Note: the PDK is modified. The flow below ran on IHP SG13G2 with a modified .lib file, in which the cells' delays, pin capacitances and power were randomly rescaled. The results are therefore not those of the original IHP SG13G2. The other PDK files (.lef, .gds, wire RC) are unchanged.

===== src/rtl/rng_responder.sv =====
// Responder side of the key-gen RNG handshake: one W-bit pseudo-random word per request,
// taken from a Fibonacci LFSR that advances DIGIT steps per clock while busy.
module rng_responder #(
    parameter int           W         = 96,
    parameter int           DIGIT     = 8,
    parameter logic [W-1:0] SEED_DFLT = {{(W-1){1'b0}}, 1'b1}
) (
    input  logic         clk_i,
    input  logic         rst_i,
    input  logic         rng_start_i,
    input  logic         rng_in_mod_i,
    input  logic [W-1:0] rng_seed_i,
    output logic [W-1:0] rng_data_o,
    output logic         rng_finish_o,
    output logic         rng_busy_o
);

    localparam int N     = W / DIGIT;
    localparam int CNT_W = (N > 1) ? $clog2(N) : 1;

    typedef enum logic [1:0] {
        IDLE = 2'd0,
        BUSY = 2'd1,
        DONE = 2'd2
    } state_t;

    state_t         state_q;
    logic [W-1:0]   lfsr_q;
    logic [W-1:0]   lfsr_d;
    logic [CNT_W-1:0] cnt_q;
    logic [W-1:0]   data_q;
    logic           finish_q;
    logic           busy_q;

    // DIGIT chained single steps; each step feeds the next within one clock.
    function automatic logic [W-1:0] lfsr_adv(input logic [W-1:0] s);
        logic [W-1:0] r;
        logic         fb;
        r = s;
        for (int k = 0; k < DIGIT; k++) begin
            fb = r[95] ^ r[93] ^ r[48] ^ r[46];
            r  = {r[W-2:0], fb};
        end
        return r;
    endfunction

    always_comb begin
        lfsr_d = lfsr_adv(lfsr_q);
    end

    always_ff @(posedge clk_i) begin
        if (rst_i) begin
            state_q  <= IDLE;
            lfsr_q   <= SEED_DFLT;
            cnt_q    <= '0;
            data_q   <= '0;
            finish_q <= 1'b0;
            busy_q   <= 1'b0;
        end else begin
            case (state_q)
                IDLE: begin
                    finish_q <= 1'b0;
                    if (rng_start_i) begin
                        state_q <= BUSY;
                        busy_q  <= 1'b1;
                        cnt_q   <= '0;
                        // An all-zero seed would lock the LFSR, so substitute the default.
                        if (rng_in_mod_i) begin
                            lfsr_q <= (rng_seed_i == '0) ? SEED_DFLT : rng_seed_i;
                        end
                    end
                end
                BUSY: begin
                    lfsr_q <= lfsr_d;
                    if (cnt_q == CNT_W'(N - 1)) begin
                        state_q  <= DONE;
                        data_q   <= lfsr_d;
                        finish_q <= 1'b1;
                    end else begin
                        cnt_q <= cnt_q + CNT_W'(1);
                    end
                end
                DONE: begin
                    state_q  <= IDLE;
                    finish_q <= 1'b0;
                    busy_q   <= 1'b0;
                end
                default: begin
                    state_q  <= IDLE;
                    finish_q <= 1'b0;
                    busy_q   <= 1'b0;
                end
            endcase
        end
    end

    assign rng_data_o   = data_q;
    assign rng_finish_o = finish_q;
    assign rng_busy_o   = busy_q;

endmodule


===== config.mk =====
export PLATFORM = ihp-sg13g2
export DESIGN_NAME = rng_responder
export DESIGN_NICKNAME = d
export VERILOG_FILES = /design/src/rtl/rng_responder.sv
export SDC_FILE = /design/constraint.sdc
export NUM_CORES = 1
export LEC_CHECK = 0
export ABC_AREA = 1
export BUFFER_PORTS_ARGS = -buffer_cell sg13g2_buf_2
export CORE_AREA = 18 18 288 291
export CTS_CLUSTER_DIAMETER = 50
export CTS_CLUSTER_SIZE = 6
export DETAILED_ROUTE_END_ITERATION = 10
export DIE_AREA = 0 0 306 309
export LIB_FILES = /design/modified/sg13g2_stdcell_typ_1p20V_25C.lib
export PLACE_DENSITY = 0.47
export SYNTH_ARGS = -nofsm -noshare
export SYNTH_HDL_FRONTEND = slang
export SYNTH_SLANG_ARGS = --single-unit

===== constraint.sdc =====
create_clock -name clk_i -period 1 [get_ports clk_i]
set_input_delay 0.15 -clock clk_i [delete_from_list [all_inputs] [get_ports clk_i]]
set_output_delay 0.15 -clock clk_i [all_outputs]
set_load 0.03 [all_outputs]

===== ihp-sg13g2_excerpts/config.mk =====
# From ihp-sg13g2/config.mk (excerpt)
# The design's config.mk overrides what is set with ?=.
export DONT_USE_CELLS += \
sg13g2_lgcp_1 \
sg13g2_sighold \
sg13g2_slgcp_1 \
sg13g2_dfrbp_2
export CORE_MARGIN ?= 17.5
export PLACE_DENSITY ?= 0.65
export MIN_ROUTING_LAYER    ?= Metal2
export MAX_ROUTING_LAYER    ?= Metal5

===== ihp-sg13g2_excerpts/tech.lef =====
# From ihp-sg13g2/lef/sg13g2_tech.lef (excerpt)
LAYER Metal1
  TYPE ROUTING ;
  DIRECTION HORIZONTAL ;
  PITCH 0.42 ;
  WIDTH 0.16 ;
END Metal1
LAYER Metal2
  TYPE ROUTING ;
  DIRECTION VERTICAL ;
  PITCH 0.48 ;
  WIDTH 0.20 ;
END Metal2
LAYER Metal3
  TYPE ROUTING ;
  DIRECTION HORIZONTAL ;
  PITCH 0.42 ;
  WIDTH 0.20 ;
END Metal3
LAYER Metal4
  TYPE ROUTING ;
  DIRECTION VERTICAL ;
  PITCH 0.48 ;
  WIDTH 0.20 ;
END Metal4
LAYER Metal5
  TYPE ROUTING ;
  DIRECTION HORIZONTAL ;
  PITCH 0.42 ;
  WIDTH 0.20 ;
END Metal5
# From ihp-sg13g2/lef/sg13g2_stdcell.lef (excerpt)
SITE CoreSite
  CLASS CORE ;
  SIZE 0.48 BY 3.78 ;
END CoreSite

===== ihp-sg13g2_excerpts/setRC.tcl =====
# From ihp-sg13g2/setRC.tcl (excerpt)
# kohm/um and pF/um, for estimates until the routed wires are extracted.
set_layer_rc -layer Metal2 -resistance 2.53519E-03 -capacitance 1.69121E-04
set_layer_rc -layer Metal3 -resistance 1.54329E-03 -capacitance 1.82832E-04
set_layer_rc -layer Metal4 -resistance 6.31424E-04 -capacitance 1.66454E-04
set_layer_rc -layer Metal5 -resistance 6.84051E-04 -capacitance 8.57431E-05
set_wire_rc -signal -resistance 2.07259E-03 -capacitance 1.73072E-04
set_wire_rc -clock -resistance 2.48603E-03 -capacitance 1.44812E-04

===== ihp-sg13g2_excerpts/modified/cells.lib =====
/* modified .lib (not the original values) */
/* An excerpt, not the whole library; the values are the modified ones that the flow read. Cells:
   for some kinds of gate, the type with the most instances after synthesis of the first run. Some
   cells of the worst setup path after layout of the first run are included. Delay tables are given
   for some arcs of that path, cut to the rows and columns near its slews and loads. Where several
   tables fit an arc's edges, the slowest sets its delay; tables that set no delay on this path are
   left out. The other tables are samples, cut to their first index points. Other cells, attributes
   and tables are omitted. */
/* /design/modified/sg13g2_stdcell_typ_1p20V_25C.lib (modified) */
library (sg13g2_stdcell_typ_1p20V_25C) {
  delay_model : table_lookup;
  capacitive_load_unit (1,pf);
  leakage_power_unit : "1pW";
  time_unit : "1ns";
  voltage_unit : "1V";
  nom_voltage : 1.2;
  power_lut_template (POWER_7x7ds1) {
    variable_1 : input_transition_time;
    variable_2 : total_output_net_capacitance;
  }
  lu_table_template (TIMING_DELAY_7x7ds1) {
    variable_1 : input_net_transition;
    variable_2 : total_output_net_capacitance;
  }
  power_lut_template (passive_POWER_7x1ds1) {
    variable_1 : input_transition_time;
  }
  cell (sg13g2_a21oi_1) {
    area : 9.072;
    cell_leakage_power : 51.5147;
    pin (Y) {
      direction : "output";
      function : "!((A1*A2)+B1)";
      timing () {
        related_pin : "B1";
        timing_sense : negative_unate;
        timing_type : combinational;
        when : "(A1 * !A2)";
        cell_fall (TIMING_DELAY_7x7ds1) {
          index_1 ("0.0186, 0.0966");
          index_2 ("0.001, 0.0234");
          values ( \
            "0.020035, 0.0669178", \
            "0.0396436, 0.108471" \
          );
        }
      }
      internal_power () {
        related_pin : "B1";
        rise_power (POWER_7x7ds1) {
          index_1 ("0.0186, 0.0966, 0.174");
          index_2 ("0.001, 0.0234, 0.039");
          values ( \
            "0.00182997, 0.00219508, 0.0021614", \
            "0.00178146, 0.00199201, 0.0020312", \
            "0.00190712, 0.00192954, 0.0019781" \
          );
        }
      }
    }
    pin (A1) {
      direction : "input";
      capacitance : 0.00232072;
    }
    pin (A2) {
      direction : "input";
      capacitance : 0.00234811;
    }
    pin (B1) {
      direction : "input";
      capacitance : 0.00221628;
    }
  }
  cell (sg13g2_and2_1) {
    area : 9.072;
    cell_leakage_power : 85.3182;
    pin (X) {
      direction : "output";
      function : "(A*B)";
      timing () {
        related_pin : "A";
        timing_sense : positive_unate;
        timing_type : combinational;
        cell_rise (TIMING_DELAY_7x7ds1) {
          index_1 ("0.0186, 0.0966, 0.174");
          index_2 ("0.001, 0.0234");
          values ( \
            "0.0444193, 0.0905049", \
            "0.0659864, 0.112724", \
            "0.0801394, 0.127431" \
          );
        }
      }
    }
    pin (A) {
      direction : "input";
      capacitance : 0.00223745;
    }
    pin (B) {
      direction : "input";
      capacitance : 0.00223179;
    }
  }
  cell (sg13g2_buf_8) {
    area : 23.5872;
    cell_leakage_power : 374.053;
    pin (X) {
      direction : "output";
      function : "A";
      timing () {
        related_pin : "A";
        timing_sense : positive_unate;
        timing_type : combinational;
        cell_fall (TIMING_DELAY_7x7ds1) {
          index_1 ("0.0186, 0.0966");
          index_2 ("0.001, 0.1872");
          values ( \
            "0.075649, 0.154301", \
            "0.120238, 0.200341" \
          );
        }
      }
    }
    pin (A) {
      direction : "input";
      capacitance : 0.00659565;
    }
  }
  cell (sg13g2_dfrbpq_1) {
    area : 48.9888;
    cell_leakage_power : 331.835;
    pin (Q) {
      direction : "output";
      function : "IQ";
    }
    pin (CLK) {
      direction : "input";
      capacitance : 0.00229883;
      internal_power () {
        rise_power (passive_POWER_7x1ds1) {
          index_1 ("0.0186, 0.0966");
          values ( \
            "0.00883744, 0.0085284" \
          );
        }
      }
    }
    pin (D) {
      direction : "input";
      capacitance : 0.00117828;
    }
    pin (RESET_B) {
      direction : "input";
      capacitance : 0.00422193;
    }
    ff (IQ,IQN) {
      clear : "RESET_B'";
      clocked_on : "CLK";
      next_state : "D";
    }
  }
  cell (sg13g2_dfrbpq_2) {
    area : 50.8032;
    pin (Q) {
      direction : "output";
      function : "IQ";
      timing () {
        related_pin : "CLK";
        timing_sense : non_unate;
        timing_type : rising_edge;
        cell_fall (TIMING_DELAY_7x7ds1) {
          index_1 ("0.0186, 0.0966");
          index_2 ("0.001, 0.0468");
          values ( \
            "0.165128, 0.226877", \
            "0.202329, 0.264007" \
          );
        }
      }
    }
    pin (CLK) {
      direction : "input";
      capacitance : 0.00230662;
    }
    pin (D) {
      direction : "input";
      capacitance : 0.00118132;
    }
    pin (RESET_B) {
      direction : "input";
      capacitance : 0.0042585;
    }
    ff (IQ,IQN) {
      clear : "RESET_B'";
      clocked_on : "CLK";
      next_state : "D";
    }
  }
  cell (sg13g2_inv_1) {
    area : 5.4432;
    cell_leakage_power : 27.0914;
    pin (Y) {
      direction : "output";
      function : "!(A)";
    }
    pin (A) {
      direction : "input";
      capacitance : 0.00263805;
    }
  }
  cell (sg13g2_inv_2) {
    area : 7.2576;
    pin (Y) {
      direction : "output";
      function : "!(A)";
      timing () {
        related_pin : "A";
        timing_sense : negative_unate;
        timing_type : combinational;
        cell_rise (TIMING_DELAY_7x7ds1) {
          index_1 ("0.0186, 0.0966");
          index_2 ("0.001, 0.0468");
          values ( \
            "0.0209217, 0.0986335", \
            "0.0393863, 0.148258" \
          );
        }
      }
    }
    pin (A) {
      direction : "input";
      capacitance : 0.00522089;
    }
  }
  cell (sg13g2_nand2_1) {
    area : 7.2576;
    cell_leakage_power : 60.9342;
    pin (Y) {
      direction : "output";
      function : "!(A*B)";
    }
    pin (A) {
      direction : "input";
      capacitance : 0.00303023;
    }
    pin (B) {
      direction : "input";
      capacitance : 0.00312703;
    }
  }
  cell (sg13g2_nand2_2) {
    area : 10.8864;
    pin (Y) {
      direction : "output";
      function : "!(A*B)";
      timing () {
        related_pin : "B";
        timing_sense : negative_unate;
        timing_type : combinational;
        cell_fall (TIMING_DELAY_7x7ds1) {
          index_1 ("0.0186, 0.0966, 0.174");
          index_2 ("0.001, 0.0468");
          values ( \
            "0.0251548, 0.0998887", \
            "0.0430166, 0.127615", \
            "0.0530447, 0.151277" \
          );
        }
      }
    }
    pin (A) {
      direction : "input";
      capacitance : 0.0058712;
    }
    pin (B) {
      direction : "input";
      capacitance : 0.00599879;
    }
  }
  cell (sg13g2_nor2_1) {
    area : 7.2576;
    cell_leakage_power : 54.7295;
    pin (Y) {
      direction : "output";
      function : "!(A+B)";
      timing () {
        related_pin : "A";
        timing_sense : negative_unate;
        timing_type : combinational;
        cell_rise (TIMING_DELAY_7x7ds1) {
          index_1 ("0.0186, 0.0966, 0.174");
          index_2 ("0.001, 0.0234");
          values ( \
            "0.0478206, 0.197125", \
            "0.0747961, 0.232606", \
            "0.0894535, 0.263563" \
          );
        }
      }
    }
    pin (A) {
      direction : "input";
      capacitance : 0.00270621;
    }
    pin (B) {
      direction : "input";
      capacitance : 0.00259796;
    }
  }
  cell (sg13g2_o21ai_1) {
    area : 9.072;
    cell_leakage_power : 64.5864;
    pin (Y) {
      direction : "output";
      function : "!((A1+A2)*B1)";
      timing () {
        related_pin : "B1";
        timing_sense : negative_unate;
        timing_type : combinational;
        when : "(!A1 * A2)";
        cell_fall (TIMING_DELAY_7x7ds1) {
          index_1 ("0.0186, 0.0966");
          index_2 ("0.001, 0.0234");
          values ( \
            "0.0250367, 0.102845", \
            "0.0420813, 0.135222" \
          );
        }
      }
      internal_power () {
        related_pin : "B1";
        rise_power (POWER_7x7ds1) {
          index_1 ("0.0186, 0.0966");
          index_2 ("0.001, 0.0234, 0.039");
          values ( \
            "0.00153626, 0.00200214, 0.00199522", \
            "0.00139714, 0.00178803, 0.00182338" \
          );
        }
      }
    }
    pin (A1) {
      direction : "input";
      capacitance : 0.0034727;
    }
    pin (A2) {
      direction : "input";
      capacitance : 0.00344082;
    }
    pin (B1) {
      direction : "input";
      capacitance : 0.00330592;
    }
  }
  cell (sg13g2_tiehi) {
    area : 7.2576;
    cell_leakage_power : 24.3878;
    pin (L_HI) {
      direction : "output";
      function : "1";
    }
  }
  cell (sg13g2_xnor2_1) {
    area : 14.5152;
    cell_leakage_power : 120.756;
    pin (Y) {
      direction : "output";
      function : "!(A^B)";
      timing () {
        related_pin : "A";
        timing_sense : non_unate;
        timing_type : combinational;
        cell_rise (TIMING_DELAY_7x7ds1) {
          index_1 ("0.0186, 0.0966, 0.174");
          index_2 ("0.001, 0.0234, 0.039");
          values ( \
            "0.0527642, 0.180823, 0.268057", \
            "0.0794797, 0.212026, 0.299613", \
            "0.0960758, 0.238976, 0.32732" \
          );
        }
      }
    }
    pin (A) {
      direction : "input";
      capacitance : 0.00528448;
    }
    pin (B) {
      direction : "input";
      capacitance : 0.00478301;
    }
  }
}

Results with the modified .lib:
[Cells and area after synthesis of the first run, for the excerpt's cell types]
Instances and area
  o21ai_1: count 273, total area 2476.7 um^2
  dfrbpq_1: count 200, total area 9797.8 um^2
  nand2_1: count 132, total area 958.0 um^2
  a21oi_1: count 111, total area 1007.0 um^2
  inv_1: count 110, total area 598.8 um^2
  nor2_1: count 67, total area 486.3 um^2
  buf_8: count 26, total area 613.3 um^2
  xnor2_1: count 17, total area 246.8 um^2
  inv_2: count 5, total area 36.3 um^2
  nand2_2: count 3, total area 32.7 um^2
  and2_1: count 3, total area 27.2 um^2
  tiehi: count 1, total area 7.3 um^2
  other types (14): count 172, total area 1758.0 um^2
  total: count 1120, total area 18045.8 um^2

[Slew, load and delay along the final worst setup path of the first run]
Extracted parasitics: loads include the wires, and delays are computed at the effective capacitance, not at the whole load.
Launch
  path kind: reg2reg
  launch clock arrival: 0.4326 ns
Arc by arc
  dfrbpq_2: timing arc CLK -> Q, edges rise -> fall, input wire delay 0.0000 ns, input transition 0.0348 ns, fanout 2, load capacitance 0.0090 pF, arc delay 0.1837 ns
  inv_2: timing arc A -> Y, edges fall -> rise, input wire delay 0.0001 ns, input transition 0.0276 ns, fanout 1, load capacitance 0.0070 pF, arc delay 0.0336 ns
  nand2_2: timing arc B -> Y, edges rise -> fall, input wire delay 0.0001 ns, input transition 0.0264 ns, fanout 6, load capacitance 0.0412 pF, arc delay 0.0930 ns
  buf_2: timing arc A -> X, edges fall -> fall, input wire delay 0.0002 ns, input transition 0.1005 ns, fanout 1, load capacitance 0.0092 pF, arc delay 0.1317 ns
  buf_8: timing arc A -> X, edges fall -> fall, input wire delay 0.0001 ns, input transition 0.0353 ns, fanout 7, load capacitance 0.0365 pF, arc delay 0.0998 ns
  buf_4: timing arc A -> X, edges fall -> fall, input wire delay 0.0014 ns, input transition 0.0346 ns, fanout 7, load capacitance 0.0278 pF, arc delay 0.1064 ns
  buf_2: timing arc A -> X, edges fall -> fall, input wire delay 0.0003 ns, input transition 0.0422 ns, fanout 4, load capacitance 0.0140 pF, arc delay 0.1075 ns
  nand2_1: timing arc A -> Y, edges fall -> rise, input wire delay 0.0001 ns, input transition 0.0408 ns, fanout 1, load capacitance 0.0042 pF, arc delay 0.0290 ns
  o21ai_1: timing arc B1 -> Y, edges rise -> fall, input wire delay 0.0000 ns, input transition 0.0243 ns, fanout 1, load capacitance 0.0123 pF, arc delay 0.0659 ns
  o21ai_1: timing arc A1 -> Y, edges fall -> rise, input wire delay 0.0003 ns, input transition 0.0752 ns, fanout 1, load capacitance 0.0033 pF, arc delay 0.0851 ns
  a21oi_1: timing arc B1 -> Y, edges rise -> fall, input wire delay 0.0000 ns, input transition 0.0592 ns, fanout 1, load capacitance 0.0017 pF, arc delay 0.0320 ns
At the end point
  arrival time: 1.4027 ns
  required time: 1.3165 ns
  slack: -0.0862 ns

Results with the modified .lib:
==> results of run 1 <==
==> per-layer routing <==
layer   wire, um  up-vias
Metal5         0        -
Metal4       398        0
Metal3     22300       94
Metal2     26000     4124
Metal1         -     5114
==> sequential cells by signal, summed over array words and instances, names as in the netlist <==
signal	count
rng_finish_o	1
lfsr_q	96
cnt_q	4
rng_busy_o	1
state_q	2
rng_data_o	96
==> worst reg2reg max path, stage delays in order, from the launching register on <==
cell             delay [ps]
sg13g2_dfrbpq_2         180
sg13g2_inv_2             30
sg13g2_nand2_2           90
sg13g2_buf_2            130
sg13g2_buf_8            100
sg13g2_buf_4            110
sg13g2_buf_2            110
sg13g2_nand2_1           30
sg13g2_o21ai_1           70
sg13g2_o21ai_1           90
sg13g2_a21oi_1           30
==> cells by family (layout without fill, tap and decap cells) <==
kind of cell,count (synthesis),count (layout),synth area share
AND/OR/NAND/NOR,298,298,0.130
other,1,200,0.000402
XOR/XNOR,24,24,0.0193
buffers and inverters,202,710,0.106
flip-flops,200,200,0.543
AO/OA/AOI/OAI,395,395,0.201
==> layout make-up <==
type                       count  share of cell area
sequential                   200               0.372
timing repair buffer         537               0.248
multi-input combinational    717               0.241
clock buffer                  49              0.0570
tie                          200              0.0550
inverter                     116              0.0255
clock inverter                 8             0.00165
==> how the worst max path moves through the flow <==
stage                            from              to  slack, ps  cells past startpoint
after floorplan            state_q[0]       lfsr_q[5]        120                      7
after global placement     state_q[0]  rng_data_o[72]       -220                      6
after detailed placement  rng_start_i      lfsr_q[75]       -270                     10
after CTS                  state_q[1]      lfsr_q[54]        -80                      9
after global routing       state_q[1]  rng_data_o[48]       -170                      7
final                      state_q[1]      lfsr_q[26]        -90                     10
==> cells in the mapped netlist, drive strengths merged <==
master | n | share of area
xor2 | 7 | 0.0056
buf | 86 | 0.070
o21ai | 273 | 0.14
tiehi | 1 | 0.00040
and2 | 3 | 0.0015
nor3 | 3 | 0.0015
inv | 116 | 0.036
a21oi | 112 | 0.057
xnor2 | 17 | 0.014
a21o | 1 | 0.00070
a221oi | 4 | 0.0032
dfrbpq | 200 | 0.54
nand2 | 135 | 0.055
a22oi | 5 | 0.0030
and3 | 1 | 0.00070
nor2 | 68 | 0.028
nand3 | 88 | 0.044
==> what timing repair did <==
item | 4_1_cts | 5_1_grt
setup buffers | 9 | 6
hold buffers | 48 | 0
pin swaps | 6 | 12
resized for setup | 127 | 99
endpoints found under the setup margin | 196 | 208
endpoints found under the hold margin | 47 | 0
==> metrics by stage <==
step	area [sq um]	worst slack [ps]
2_1_floorplan	19500	115
3_3_place_gp	22200	-221
3_5_place_dp	22200	-273
4_1_cts	25600	-76.6
5_1_grt	26400	-170
6_report	26400	-86.2
==> power breakdown <==
group          switching, mW  internal (mW)
registers             0.0839           9.00
logic                   1.16          0.635
clock network           2.24           2.72
==> report_table.html, run 1 <==
<table>
<tr><th>Metric</th><th>Value</th></tr>
<tr><th colspan="2">Run status</th></tr>
<tr><td>Status</td><td>finished with violations</td></tr>
<tr><td>Violations in the final reports</td><td>max-fanout violations, negative setup slack</td></tr>
<tr><th colspan="2">Floorplanning</th></tr>
<tr><td>Effective utilization at floorplan</td><td>0.249</td></tr>
<tr><td>Cell Rows</td><td>roughly 70</td></tr>
<tr><td>X dimension of the die</td><td>about 310 um</td></tr>
<tr><td>Count of boundary I/O pins</td><td>198</td></tr>
<tr><td>Full die area</td><td>94600 sq um</td></tr>
<tr><td>Y dimension of the die</td><td>309 um</td></tr>
<tr><td>Core Area</td><td>72400 sq um</td></tr>
<tr><td>Number of well-tap cells placed</td><td>0</td></tr>
<tr><th colspan="2">Timing</th></tr>
<tr><td>Final hold violations</td><td>0</td></tr>
<tr><td>Maximum clock frequency</td><td>0.921 GHz</td></tr>
<tr><td>Final Setup Violations</td><td>around 130</td></tr>
<tr><td>Max-slew violation count</td><td>0</td></tr>
<tr><td>RSZ-0062 raised after global routing</td><td>true</td></tr>
<tr><td>Max-slew headroom</td><td>0.911</td></tr>
<tr><td>Setup TNS after final layout</td><td>-4270 ps</td></tr>
<tr><td>Final critical-path share of the clock period</td><td>1.09</td></tr>
<tr><td>Final worst path period need</td><td>between 1000 and 1500 ps</td></tr>
<tr><td>Setup slack of the critical path after layout</td><td>-86.2 ps</td></tr>
<tr><td>Max Clock Skew</td><td>9.31 ps</td></tr>
<tr><td>Worst-Margin Slew</td><td>224 ps</td></tr>
<tr><td>Hold WS</td><td>33.9 ps</td></tr>
<tr><td>Max-fanout violation count</td><td>1</td></tr>
<tr><th colspan="2">Power and ir drop</th></tr>
<tr><td>Power density cells</td><td>601 nW/um^2</td></tr>
<tr><td>Overall power consumption</td><td>15.8 mW</td></tr>
<tr><td>IR Drop Worst-Case VDD</td><td>13500 uV</td></tr>
<tr><td>Leakage Power</td><td>1340 nW</td></tr>
<tr><th colspan="2">Global route</th></tr>
<tr><td>Largest net degree at the start of global routing</td><td>17</td></tr>
<tr><td>Number of antenna violations at the first check in global routing</td><td>0</td></tr>
<tr><td>Global-route total usage across every layer</td><td>0.0671</td></tr>
<tr><td>Via count of the first global-routing pass</td><td>9955</td></tr>
<tr><td>Top Usage Layer GRT</td><td>Metal2</td></tr>
<tr><td>First-pass GRT wire length</td><td>71500 um</td></tr>
<tr><td>Congestion Overflow GR</td><td>0</td></tr>
<tr><td>GR Layer Usage Metal3</td><td>0.112</td></tr>
<tr><td>Metal2 Track Usage GR</td><td>0.161</td></tr>
<tr><td>Metal4 routing resource usage after global routing</td><td>0</td></tr>
<tr><th colspan="2">Hold path</th></tr>
<tr><td>Worst hold start</td><td>rst_i</td></tr>
<tr><td>Worst Hold Endpoint</td><td>lfsr_q[4]</td></tr>
<tr><td>Cell depth of the worst hold path</td><td>3</td></tr>
<tr><td>Worst hold path type</td><td>in -&gt; reg</td></tr>
<tr><th colspan="2">Worst setup path</th></tr>
<tr><td>Number of buffers and inverters on the critical path</td><td>5</td></tr>
<tr><td>Critical-path cell with the highest stage delay</td><td>sg13g2_dfrbpq_2</td></tr>
<tr><td>Crit path required time</td><td>1320 ps</td></tr>
<tr><td>Length in cells of the worst reg-to-reg path</td><td>10</td></tr>
<tr><td>Crit Reg-Reg Startpoint</td><td>state_q[1]</td></tr>
<tr><td>Reg2Reg Setup Slack</td><td>-90 ps</td></tr>
<tr><td>Element type at the critical path end</td><td>flop</td></tr>
<tr><td>Family with the most delay on the worst path</td><td>buffers and inverters</td></tr>
<tr><td>Arr. time, crit path</td><td>approximately 1400 ps</td></tr>
<tr><td>Critical path class</td><td>reg -&gt; reg</td></tr>
<tr><td>Maximum single-stage delay on the critical path</td><td>180 ps</td></tr>
<tr><td>Crit-path max FO</td><td>7</td></tr>
<tr><td>Type of element launching the critical path</td><td>flop</td></tr>
<tr><td>Critical path, cell by cell</td><td>inv_2 -&gt; nand2_2 -&gt; buf_2 -&gt; buf_8 -&gt; buf_4 -&gt; buf_2 -&gt; nand2_1 -&gt; o21ai_1 -&gt; o21ai_1 -&gt; a21oi_1</td></tr>
<tr><td>Reg-to-reg critical path endpoint</td><td>lfsr_q[26]</td></tr>
<tr><th colspan="2">Placed design</th></tr>
<tr><td>Placed Instances</td><td>1709</td></tr>
<tr><td>HPWL after detailed placement</td><td>a little under 40000 um</td></tr>
<tr><td>Final estimated routing congestion in global placement</td><td>0.526</td></tr>
<tr><td>Port Buf Inserts</td><td>197</td></tr>
<tr><th colspan="2">Clocking</th></tr>
<tr><td>CTS Sinks</td><td>200</td></tr>
<tr><td>Clock latency of the later-clocked register in the worst-skew pair</td><td>about 440 ps</td></tr>
<tr><td>CTS clock-pin slew for the worst setup and hold paths</td><td>roughly 30 ps</td></tr>
<tr><td>CTS tree</td><td>done</td></tr>
<tr><td>Root Driver</td><td>sg13g2_buf_8</td></tr>
<tr><td>Depth of the CTS H-tree</td><td>5</td></tr>
<tr><td>Number of buffers between clock root and the deepest sink</td><td>3</td></tr>
<tr><td>Number of CTS-inserted buffers</td><td>49</td></tr>
<tr><th colspan="2">Logic synthesis</th></tr>
<tr><td>Sequential area share after synthesis</td><td>0.543</td></tr>
<tr><td>Post-Syn Instances</td><td>1120</td></tr>
<tr><td>Count of unique library cells instantiated by Yosys</td><td>26</td></tr>
<tr><td>Number of warnings reported in the yosys synthesis log</td><td>1</td></tr>
<tr><td>Area of the mapped netlist</td><td>18000 sq um</td></tr>
<tr><td>Post-synthesis area per instance</td><td>16.1 sq um</td></tr>
<tr><td>Synth Register Bits</td><td>200</td></tr>
<tr><th colspan="2">Finish</th></tr>
<tr><td>Relative area change from synthesis to final layout</td><td>46.1%</td></tr>
<tr><td>Util after Layout</td><td>0.364</td></tr>
<tr><td>Number of nets in the finished design</td><td>between 1500 and 2000</td></tr>
<tr><td>Filler Cells Inserted</td><td>4713</td></tr>
<tr><td>Multi-input gate area</td><td>6360 sq um</td></tr>
<tr><td>Register cell area after layout</td><td>9810 sq um</td></tr>
<tr><td>Commonest cells after routing, fill and taps aside</td><td>sg13g2_o21ai_1 (273), sg13g2_buf_2 (253), sg13g2_tiehi (200)</td></tr>
<tr><td>Diode count</td><td>0</td></tr>
<tr><td>Filler-free cell count of the finished design</td><td>1827</td></tr>
<tr><td>Most common library cell in the layout ignoring fill and taps</td><td>sg13g2_o21ai_1</td></tr>
<tr><td>Fraction of final layout cells sized beyond drive strength 1</td><td>0.234</td></tr>
<tr><th colspan="2">Route</th></tr>
<tr><td>Via count</td><td>9332</td></tr>
<tr><td>DR WL/cell</td><td>about 27 um</td></tr>
<tr><td>DRC viols</td><td>0</td></tr>
<tr><td>Drt via density</td><td>5.11</td></tr>
<tr><td>Drt first pass iters</td><td>4</td></tr>
<tr><td>Initial drt markers</td><td>373</td></tr>
<tr><td>Final Routed Wirelength</td><td>~49000 um</td></tr>
<tr><td>Number of routed nets with antenna violations</td><td>0</td></tr>
<tr><th colspan="2">Run</th></tr>
<tr><td>Max-capacitance violation count</td><td>0</td></tr>
</table>
Note: power is estimated with default switching activity, not from simulation.
==> inputs of run 2 (changes only) <==
--- a/config.mk
+++ b/config.mk
@@ -14,6 +14,7 @@
 export DIE_AREA = 0 0 306 309
 export LIB_FILES = /design/modified/sg13g2_stdcell_typ_1p20V_25C.lib
 export PLACE_DENSITY = 0.47
+export RECOVER_POWER = 50
 export SYNTH_ARGS = -nofsm -noshare
 export SYNTH_HDL_FRONTEND = slang
 export SYNTH_SLANG_ARGS = --single-unit
Results with the modified .lib:
==> run 2 against run 1 <==
Against the previous run: the run still ends with max-fanout violations, negative setup slack unresolved; power about the same; count of clock-buffer cells in the layout unchanged; first-iteration DRC count up 6.2%; design area is 0.11% lower; critical path depth down 1; critical path type unchanged.
==> report_table.html, run 2 (synthesized netlist as in run 1, its figures left out) <==
<table>
<tr><th>Metric</th><th>Value</th></tr>
<tr><th colspan="2">Timing</th></tr>
<tr><td>Final Setup Violations</td><td>133 (was 134)</td></tr>
<tr><td>Max-slew violation count</td><td>0 (unchanged)</td></tr>
<tr><td>Setup slack of the critical path after layout</td><td>-86.3 ps (was -86.2 ps)</td></tr>
<tr><td>Final hold violations</td><td>0 (unchanged)</td></tr>
<tr><td>Final critical-path share of the clock period</td><td>1.09 (about the same)</td></tr>
<tr><td>Max-fanout violation count</td><td>1 (unchanged)</td></tr>
<tr><td>Max Clock Skew</td><td>8.37 ps (was 9.31 ps)</td></tr>
<tr><td>RSZ-0062 raised after global routing</td><td>true (unchanged)</td></tr>
<tr><td>Maximum clock frequency</td><td>0.921 GHz (about the same)</td></tr>
<tr><td>Final worst path period need</td><td>1090 ps (about the same)</td></tr>
<tr><td>Worst-Margin Slew</td><td>224 ps (about the same)</td></tr>
<tr><td>Max-slew headroom</td><td>0.911 (about the same)</td></tr>
<tr><th colspan="2">Worst setup path</th></tr>
<tr><td>Maximum single-stage delay on the critical path</td><td>180 ps (about the same)</td></tr>
<tr><td>Critical-path cell with the highest stage delay</td><td>sg13g2_dfrbpq_2 (unchanged)</td></tr>
<tr><td>Arr. time, crit path</td><td>1390 ps (was 1400 ps)</td></tr>
<tr><td>Critical path class</td><td>reg -&gt; reg (unchanged)</td></tr>
<tr><td>Crit path required time</td><td>1310 ps (was 1320 ps)</td></tr>
<tr><td>Element type at the critical path end</td><td>flop (unchanged)</td></tr>
<tr><td>Critical path, cell by cell</td><td>inv_2 -&gt; nand2_2 -&gt; buf_2 -&gt; buf_8 -&gt; buf_4 -&gt; buf_2 -&gt; o21ai_1 -&gt; o21ai_1 -&gt; a21oi_1 (was inv_2 -&gt; nand2_2 -&gt; buf_2 -&gt; buf_8 -&gt; buf_4 -&gt; buf_2 -&gt; nand2_1 -&gt; o21ai_1 -&gt; o21ai_1 -&gt; a21oi_1)</td></tr>
<tr><td>Type of element launching the critical path</td><td>flop (unchanged)</td></tr>
<tr><td>Crit-path max FO</td><td>7 (unchanged)</td></tr>
<tr><th colspan="2">Finish</th></tr>
<tr><td>Most common library cell in the layout ignoring fill and taps</td><td>sg13g2_o21ai_1 (unchanged)</td></tr>
<tr><td>Fraction of final layout cells sized beyond drive strength 1</td><td>0.230 (was 0.234)</td></tr>
<tr><td>Number of nets in the finished design</td><td>1921 (unchanged)</td></tr>
<tr><td>Non-Filler Cell Area, Final</td><td>26300 sq um (was 26400 sq um)</td></tr>
<tr><td>Diode count</td><td>0 (unchanged)</td></tr>
<tr><td>Relative area change from synthesis to final layout</td><td>46.0% (was 46.1%)</td></tr>
<tr><td>Util after Layout</td><td>0.364 (about the same)</td></tr>
<tr><td>Register cell area after layout</td><td>9810 sq um (about the same)</td></tr>
<tr><td>Commonest cells after routing, fill and taps aside</td><td>sg13g2_o21ai_1 (273), sg13g2_buf_2 (253), sg13g2_tiehi (200) (unchanged)</td></tr>
<tr><td>Multi-input gate area</td><td>6350 sq um (was 6360 sq um)</td></tr>
<tr><td>Filler Cells Inserted</td><td>4718 (was 4713)</td></tr>
<tr><td>Filler-free cell count of the finished design</td><td>1827 (unchanged)</td></tr>
<tr><th colspan="2">Power and ir drop</th></tr>
<tr><td>IR Drop Worst-Case VDD</td><td>13500 uV (about the same)</td></tr>
<tr><td>Power density cells</td><td>601 nW/um^2 (about the same)</td></tr>
<tr><td>Leakage Power</td><td>1340 nW (about the same)</td></tr>
<tr><th colspan="2">Global route</th></tr>
<tr><td>Largest net degree at the start of global routing</td><td>17 (unchanged)</td></tr>
<tr><td>Via count of the first global-routing pass</td><td>9955 (unchanged)</td></tr>
<tr><td>First-pass GRT wire length</td><td>71500 um (unchanged)</td></tr>
<tr><td>Number of antenna violations at the first check in global routing</td><td>0 (unchanged)</td></tr>
<tr><td>Global-route total usage across every layer</td><td>0.0671 (unchanged)</td></tr>
<tr><td>Congestion Overflow GR</td><td>0 (unchanged)</td></tr>
<tr><th colspan="2">Route</th></tr>
<tr><td>Initial drt markers</td><td>396 (was 373)</td></tr>
<tr><td>Total Metal3 wirelength after detailed routing</td><td>22300 um (about the same)</td></tr>
<tr><td>Via count</td><td>9305 (was 9332)</td></tr>
<tr><td>DRC viols</td><td>0 (unchanged)</td></tr>
<tr><td>Final Routed Wirelength</td><td>48700 um (about the same)</td></tr>
<tr><td>DR WL/cell</td><td>26.7 um (was 26.6 um)</td></tr>
<tr><td>Wire length the detailed router placed on Metal2</td><td>25700 um (was 26000 um)</td></tr>
<tr><td>Drt via density</td><td>5.09 (was 5.11)</td></tr>
<tr><td>Total length of routed Metal4 wires</td><td>713 um (was 398 um)</td></tr>
<tr><td>Number of routed nets with antenna violations</td><td>0 (unchanged)</td></tr>
<tr><td>Drt first pass iters</td><td>4 (unchanged)</td></tr>
<tr><th colspan="2">Placed design</th></tr>
<tr><td>Placed Instances</td><td>1709 (unchanged)</td></tr>
<tr><td>HPWL after detailed placement</td><td>39600 um (unchanged)</td></tr>
<tr><td>Post-placement cell area</td><td>22200 sq um (unchanged)</td></tr>
<tr><td>Port Buf Inserts</td><td>197 (unchanged)</td></tr>
<tr><td>Final estimated routing congestion in global placement</td><td>0.526 (unchanged)</td></tr>
<tr><td>Worst Setup Slack post-DPL</td><td>-273 ps (unchanged)</td></tr>
<tr><th colspan="2">Floorplanning</th></tr>
<tr><td>Effective utilization at floorplan</td><td>0.249 (unchanged)</td></tr>
<tr><td>Core Area</td><td>72400 sq um (unchanged)</td></tr>
<tr><td>Y dimension of the die</td><td>309 um (unchanged)</td></tr>
<tr><td>Number of well-tap cells placed</td><td>0 (unchanged)</td></tr>
<tr><td>Count of boundary I/O pins</td><td>198 (unchanged)</td></tr>
<tr><td>X dimension of the die</td><td>306 um (unchanged)</td></tr>
<tr><td>Cell Rows</td><td>71 (unchanged)</td></tr>
<tr><td>Full die area</td><td>94600 sq um (unchanged)</td></tr>
<tr><th colspan="2">Clocking</th></tr>
<tr><td>Number of buffers between clock root and the deepest sink</td><td>3 (unchanged)</td></tr>
<tr><td>CTS clock-pin slew for the worst setup and hold paths</td><td>40 ps (was 30 ps)</td></tr>
<tr><td>CTS tree</td><td>done (unchanged)</td></tr>
<tr><td>Depth of the CTS H-tree</td><td>5 (unchanged)</td></tr>
<tr><td>Clock latency of the later-clocked register in the worst-skew pair</td><td>440 ps (about the same)</td></tr>
<tr><td>CTS Sinks</td><td>200 (unchanged)</td></tr>
<tr><td>Root Driver</td><td>sg13g2_buf_8 (unchanged)</td></tr>
<tr><td>Number of CTS-inserted buffers</td><td>49 (unchanged)</td></tr>
<tr><th colspan="2">Run status</th></tr>
<tr><td>Status</td><td>finished with violations (unchanged)</td></tr>
<tr><td>Violations in the final reports</td><td>max-fanout violations, negative setup slack (unchanged)</td></tr>
<tr><th colspan="2">Hold path</th></tr>
<tr><td>Worst hold path type</td><td>in -&gt; reg (unchanged)</td></tr>
<tr><th colspan="2">Run</th></tr>
<tr><td>Max-capacitance violation count</td><td>0 (unchanged)</td></tr>
</table>
## run 2: cell types whose count changed in the layout (fill, tap and decap cells not counted)
cell / change
sg13g2_buf_8: -1
sg13g2_nand2_2: -2
sg13g2_buf_1: +1
sg13g2_dfrbpq_1: +3
sg13g2_dfrbpq_2: -3
sg13g2_nand2_1: +2
## run 2: final timing paths
kind | startpoint | to | slack (ps) | depth (start not counted)
setup / recovery | state_q[1] | lfsr_q[13] | -90 | 9
hold / removal | rng_seed_i[88] | lfsr_q[88] | 40 | 5
setup reg to reg | state_q[1] | lfsr_q[13] | -90 | 9
hold reg to reg | rng_data_o[85] | rng_data_o[85] | 270 | 2
## run 2: report_power, final
part	switching [mW]	internal, mW
clock	2.24	2.72
combinational	1.15	0.633
sequential	0.0833	9.00
## run 2: final cells by class
cell class                 instances  area share
clock inverter                     8     0.00165
multi-input combinational        717       0.241
clock buffer                      49      0.0571
tie                              200      0.0551
inverter                         116      0.0255
sequential                       200       0.372
timing repair buffer             537       0.247
## run 2: timing repair
| action | CTS | global route |
|---|---|---|
| pin swaps | 6 | 12 |
| hold endpoints to repair | 47 | 0 |
| hold buffers | 48 | 0 |
| endpoints found under the setup margin | 196 | 208 |
| setup buffers | 9 | 6 |
| gates resized for setup | 127 | 99 |
| gates cloned | 0 | 0 |
## run 2: stage by stage
step                power (mW)  setup TNS [ps]  hold WS (ps)
global route              16.6          -18940          12.5
global placement          10.7          -28780           259
CTS                       15.9           -7320          2.18
floorplan                 10.0               0           251
finish                    15.8           -4890          35.5
detailed placement        10.7          -30790           260
## run 2: routing by layer
layer   global-route usage  up-vias  share of wire
Metal5                   0        -              0
Metal4                   0        0          0.015
Metal3               0.112       90           0.46
Metal2               0.161     4105           0.53
Metal1                   -     5110              -
## run 2: critical path, delay by kind of cell (launching register included)
family,cells,cell delay (ps)
DFF,1,180
and+or+nand+nor,1,90
buffers and inverters,5,480
AOI/OAI and AO/OA,3,200
==> inputs of run 3 (changes only) <==
--- a/config.mk
+++ b/config.mk
@@ -6,8 +6,10 @@
 export NUM_CORES = 1
 export LEC_CHECK = 0
 export ABC_AREA = 1
+export ABC_CLOCK_PERIOD_IN_PS = 1300
 export BUFFER_PORTS_ARGS = -buffer_cell sg13g2_buf_2
 export CORE_AREA = 18 18 288 291
+export CTS_BUF_LIST = sg13g2_buf_4 sg13g2_buf_8
 export CTS_CLUSTER_DIAMETER = 50
 export CTS_CLUSTER_SIZE = 6
 export DETAILED_ROUTE_END_ITERATION = 10
==> constraint.sdc (replaced) <==
create_clock -name clk_i -period 1.3 [get_ports clk_i]
set_input_delay 0.195 -clock clk_i [delete_from_list [all_inputs] [get_ports clk_i]]
set_output_delay 0.195 -clock clk_i [all_outputs]
set_load 0.03 [all_outputs]
Results with the modified .lib:
==> run 3 against run 2 <==
Against the previous run: the run ends with max-fanout violations unresolved; register-to-register slack improved by 200 ps; non-clock buffer count decreased by 182; sequential share of layout area increased by 6.7 points; via count decreased by 7.6%; critical path type unchanged; largest cell class unchanged.
==> report_table.html, run 3 (synthesized netlist as in run 1, its figures left out) <==
<table>
<tr><th>Metric</th><th>Value</th></tr>
<tr><th colspan="2">Route</th></tr>
<tr><td>Number of routed nets with antenna violations</td><td>0 (unchanged)</td></tr>
<tr><td>Drt first pass iters</td><td>4 (unchanged)</td></tr>
<tr><td>Via count</td><td>8598 (was 9305)</td></tr>
<tr><td>Total Metal3 wirelength after detailed routing</td><td>21500 um (was 22300 um)</td></tr>
<tr><td>Wire length the detailed router placed on Metal2</td><td>24200 um (was 25700 um)</td></tr>
<tr><td>Initial drt markers</td><td>379 (was 396)</td></tr>
<tr><td>Total length of routed Metal4 wires</td><td>381 um (was 713 um)</td></tr>
<tr><td>DRC viols</td><td>0 (unchanged)</td></tr>
<tr><td>Drt via density</td><td>5.23 (was 5.09)</td></tr>
<tr><td>Final Routed Wirelength</td><td>46100 um (was 48700 um)</td></tr>
<tr><td>DR WL/cell</td><td>28.0 um (was 26.7 um)</td></tr>
<tr><td>Max layer used</td><td>Metal4 (unchanged)</td></tr>
<tr><th colspan="2">Timing</th></tr>
<tr><td>Max-fanout violation count</td><td>1 (unchanged)</td></tr>
<tr><td>Max-slew headroom</td><td>0.900 (was 0.911)</td></tr>
<tr><td>Final Setup Violations</td><td>0 (was 133)</td></tr>
<tr><td>Setup TNS after final layout</td><td>0 ps (was -4890 ps)</td></tr>
<tr><td>Max-slew violation count</td><td>0 (unchanged)</td></tr>
<tr><td>Hold WS</td><td>38.9 ps (was 35.5 ps)</td></tr>
<tr><td>Worst-Margin Slew</td><td>251 ps (was 224 ps)</td></tr>
<tr><td>Maximum clock frequency</td><td>0.846 GHz (was 0.921 GHz)</td></tr>
<tr><td>Max Clock Skew</td><td>11.8 ps (was 8.37 ps)</td></tr>
<tr><td>Final hold violations</td><td>0 (unchanged)</td></tr>
<tr><td>Setup slack of the critical path after layout</td><td>118 ps (was -86.3 ps)</td></tr>
<tr><td>Final critical-path share of the clock period</td><td>0.909 (was 1.09)</td></tr>
<tr><td>RSZ-0062 raised after global routing</td><td>false (was true)</td></tr>
<tr><td>Final worst path period need</td><td>1180 ps (was 1090 ps)</td></tr>
<tr><th colspan="2">Finish</th></tr>
<tr><td>Commonest cells after routing, fill and taps aside</td><td>sg13g2_o21ai_1 (273), sg13g2_dfrbpq_1 (200), sg13g2_tiehi (200) (was sg13g2_o21ai_1 (273), sg13g2_buf_2 (253), sg13g2_tiehi (200))</td></tr>
<tr><td>Register cell area after layout</td><td>9800 sq um (was 9810 sq um)</td></tr>
<tr><td>Diode count</td><td>0 (unchanged)</td></tr>
<tr><td>Number of nets in the finished design</td><td>1739 (was 1921)</td></tr>
<tr><td>Relative area change from synthesis to final layout</td><td>23.7% (was 46.0%)</td></tr>
<tr><td>Filler Cells Inserted</td><td>4967 (was 4718)</td></tr>
<tr><td>Multi-input gate area</td><td>6330 sq um (was 6350 sq um)</td></tr>
<tr><td>Most common library cell in the layout ignoring fill and taps</td><td>sg13g2_o21ai_1 (unchanged)</td></tr>
<tr><td>Non-Filler Cell Area, Final</td><td>22300 sq um (was 26300 sq um)</td></tr>
<tr><td>Fraction of final layout cells sized beyond drive strength 1</td><td>0.134 (was 0.230)</td></tr>
<tr><th colspan="2">Worst setup path</th></tr>
<tr><td>Element type at the critical path end</td><td>flop (unchanged)</td></tr>
<tr><td>Crit-path max FO</td><td>8 (was 7)</td></tr>
<tr><td>Critical path class</td><td>reg -&gt; reg (unchanged)</td></tr>
<tr><td>Arr. time, crit path</td><td>1420 ps (was 1390 ps)</td></tr>
<tr><td>Type of element launching the critical path</td><td>flop (unchanged)</td></tr>
<tr><td>Crit path required time</td><td>1540 ps (was 1310 ps)</td></tr>
<tr><th colspan="2">Clocking</th></tr>
<tr><td>Depth of the CTS H-tree</td><td>5 (unchanged)</td></tr>
<tr><td>Clock latency of the later-clocked register in the worst-skew pair</td><td>370 ps (was 440 ps)</td></tr>
<tr><td>Number of buffers between clock root and the deepest sink</td><td>3 (unchanged)</td></tr>
<tr><td>CTS Sinks</td><td>200 (unchanged)</td></tr>
<tr><td>CTS tree</td><td>done (unchanged)</td></tr>
<tr><td>Root Driver</td><td>sg13g2_buf_8 (unchanged)</td></tr>
<tr><td>CTS clock-pin slew for the worst setup and hold paths</td><td>40 ps (about the same)</td></tr>
<tr><td>Number of hold buffers added after cts</td><td>0 (was 48)</td></tr>
<tr><td>Number of CTS-inserted buffers</td><td>49 (unchanged)</td></tr>
<tr><td>Setup fix buffers added after clock tree synthesis</td><td>0 (was 9)</td></tr>
<tr><th colspan="2">Power and ir drop</th></tr>
<tr><td>Sw Share</td><td>0.223 (was 0.219)</td></tr>
<tr><td>Internal power component</td><td>8.79 mW (was 12.4 mW)</td></tr>
<tr><td>Sw power</td><td>2.52 mW (was 3.47 mW)</td></tr>
<tr><td>Power density cells</td><td>507 nW/um^2 (was 601 nW/um^2)</td></tr>
<tr><td>Leakage Power</td><td>1390 nW (was 1340 nW)</td></tr>
<tr><td>Relative contribution of combinational cells to total power</td><td>0.098 (was 0.113)</td></tr>
<tr><td>Sequential Power Share</td><td>0.618 (was 0.574)</td></tr>
<tr><td>Fraction of power consumed by the clock network</td><td>0.285 (was 0.313)</td></tr>
<tr><td>IR Drop Worst-Case VDD</td><td>7750 uV (was 13500 uV)</td></tr>
<tr><td>Overall power consumption</td><td>11.3 mW (was 15.8 mW)</td></tr>
<tr><th colspan="2">Placed design</th></tr>
<tr><td>Post-placement cell area</td><td>21300 sq um (was 22200 sq um)</td></tr>
<tr><td>Worst Setup Slack post-DPL</td><td>16.4 ps (was -273 ps)</td></tr>
<tr><td>Final estimated routing congestion in global placement</td><td>0.526 (unchanged)</td></tr>
<tr><td>Port Buf Inserts</td><td>197 (unchanged)</td></tr>
<tr><td>HPWL after detailed placement</td><td>38300 um (was 39600 um)</td></tr>
<tr><th colspan="2">Floorplanning</th></tr>
<tr><td>Core Area</td><td>72400 sq um (unchanged)</td></tr>
<tr><td>Count of boundary I/O pins</td><td>198 (unchanged)</td></tr>
<tr><td>X dimension of the die</td><td>306 um (unchanged)</td></tr>
<tr><td>Y dimension of the die</td><td>309 um (unchanged)</td></tr>
<tr><td>Number of well-tap cells placed</td><td>0 (unchanged)</td></tr>
<tr><td>Full die area</td><td>94600 sq um (unchanged)</td></tr>
<tr><td>Cell Rows</td><td>71 (unchanged)</td></tr>
<tr><td>Effective utilization at floorplan</td><td>0.249 (unchanged)</td></tr>
<tr><th colspan="2">Global route</th></tr>
<tr><td>First-pass GRT wire length</td><td>67500 um (was 71500 um)</td></tr>
<tr><td>Global-route total usage across every layer</td><td>0.0640 (was 0.0671)</td></tr>
<tr><td>Congestion Overflow GR</td><td>0 (unchanged)</td></tr>
<tr><td>Largest net degree at the start of global routing</td><td>17 (unchanged)</td></tr>
<tr><td>Number of antenna violations at the first check in global routing</td><td>0 (unchanged)</td></tr>
<tr><td>Via count of the first global-routing pass</td><td>9066 (was 9955)</td></tr>
<tr><th colspan="2">Run</th></tr>
<tr><td>Max-capacitance violation count</td><td>0 (unchanged)</td></tr>
<tr><th colspan="2">Run status</th></tr>
<tr><td>Status</td><td>finished with violations (unchanged)</td></tr>
<tr><td>Violations in the final reports</td><td>max-fanout violations (was max-fanout violations, negative setup slack)</td></tr>
<tr><th colspan="2">Hold path</th></tr>
<tr><td>Worst hold path type</td><td>in -&gt; reg (unchanged)</td></tr>
</table>
-- run 3: cell types whose count changed in the layout (fill, tap and decap cells not counted), sizes merged --
cell / delta
dlygate4sd3: -48
buf: -134
-- run 3: through the flow --
step / util / cells
after floorplan: - / 1319
after global placement: 0.294 / 1588
after detailed placement: 0.294 / 1588
after CTS: 0.311 / 1645
after global routing: 0.308 / 1645
final: 0.308 / 1645
-- run 3: final cells by class --
| class | instances | share of cell area |
|---|---|---|
| Clock buffer | 49 | 0.0518 |
| Clock inverter | 8 | 0.00195 |
| Sequential cell | 200 | 0.439 |
| Multi-Input combinational cell | 717 | 0.283 |
| Tie cell | 200 | 0.0650 |
| Inverter | 116 | 0.0289 |
| Timing Repair Buffer | 355 | 0.130 |
-- run 3: power groups by stage --
stage | logic [mW] | registers (mW) | clock network, mW
5_1_grt | 1.28 | 7.00 | 3.57
3_3_place_gp | 1.11 | 7.06 | 0
4_1_cts | 1.12 | 6.99 | 3.30
2_1_floorplan | 0.685 | 7.04 | 0
6_report | 1.10 | 6.99 | 3.22
3_5_place_dp | 1.12 | 7.06 | 0
-- run 3: worst paths after layout --
path	start	to	slack, ps	depth (start not counted)
max reg2reg	cnt_q[0]	rng_data_o[27]	120	7
max	cnt_q[0]	rng_data_o[27]	120	7
min reg2reg	rng_data_o[26]	rng_data_o[26]	260	2
min	rng_start_i	rng_busy_o	40	3
-- run 3: per-layer routing --
metal	track usage	vias up
Metal1	-	4749
Metal2	0.151	3785
Metal3	0.109	64
Metal4	0	0
Metal5	0	-
-- run 3: repair_timing --
item / 4_1_cts / 5_1_grt
endpoints found under the setup margin: 1 / 104
gates resized for setup: 1 / 8
pin swaps: 0 / 1
-- run 3: worst max-delay path, cell delays in order (launching register included) --
cell and delay (ps):
sg13g2_dfrbpq_1 200, sg13g2_nand2_1 70, sg13g2_inv_1 60, sg13g2_and3_2 100
sg13g2_nand2_2 110, sg13g2_buf_1 190, sg13g2_buf_1 220, sg13g2_o21ai_1 100
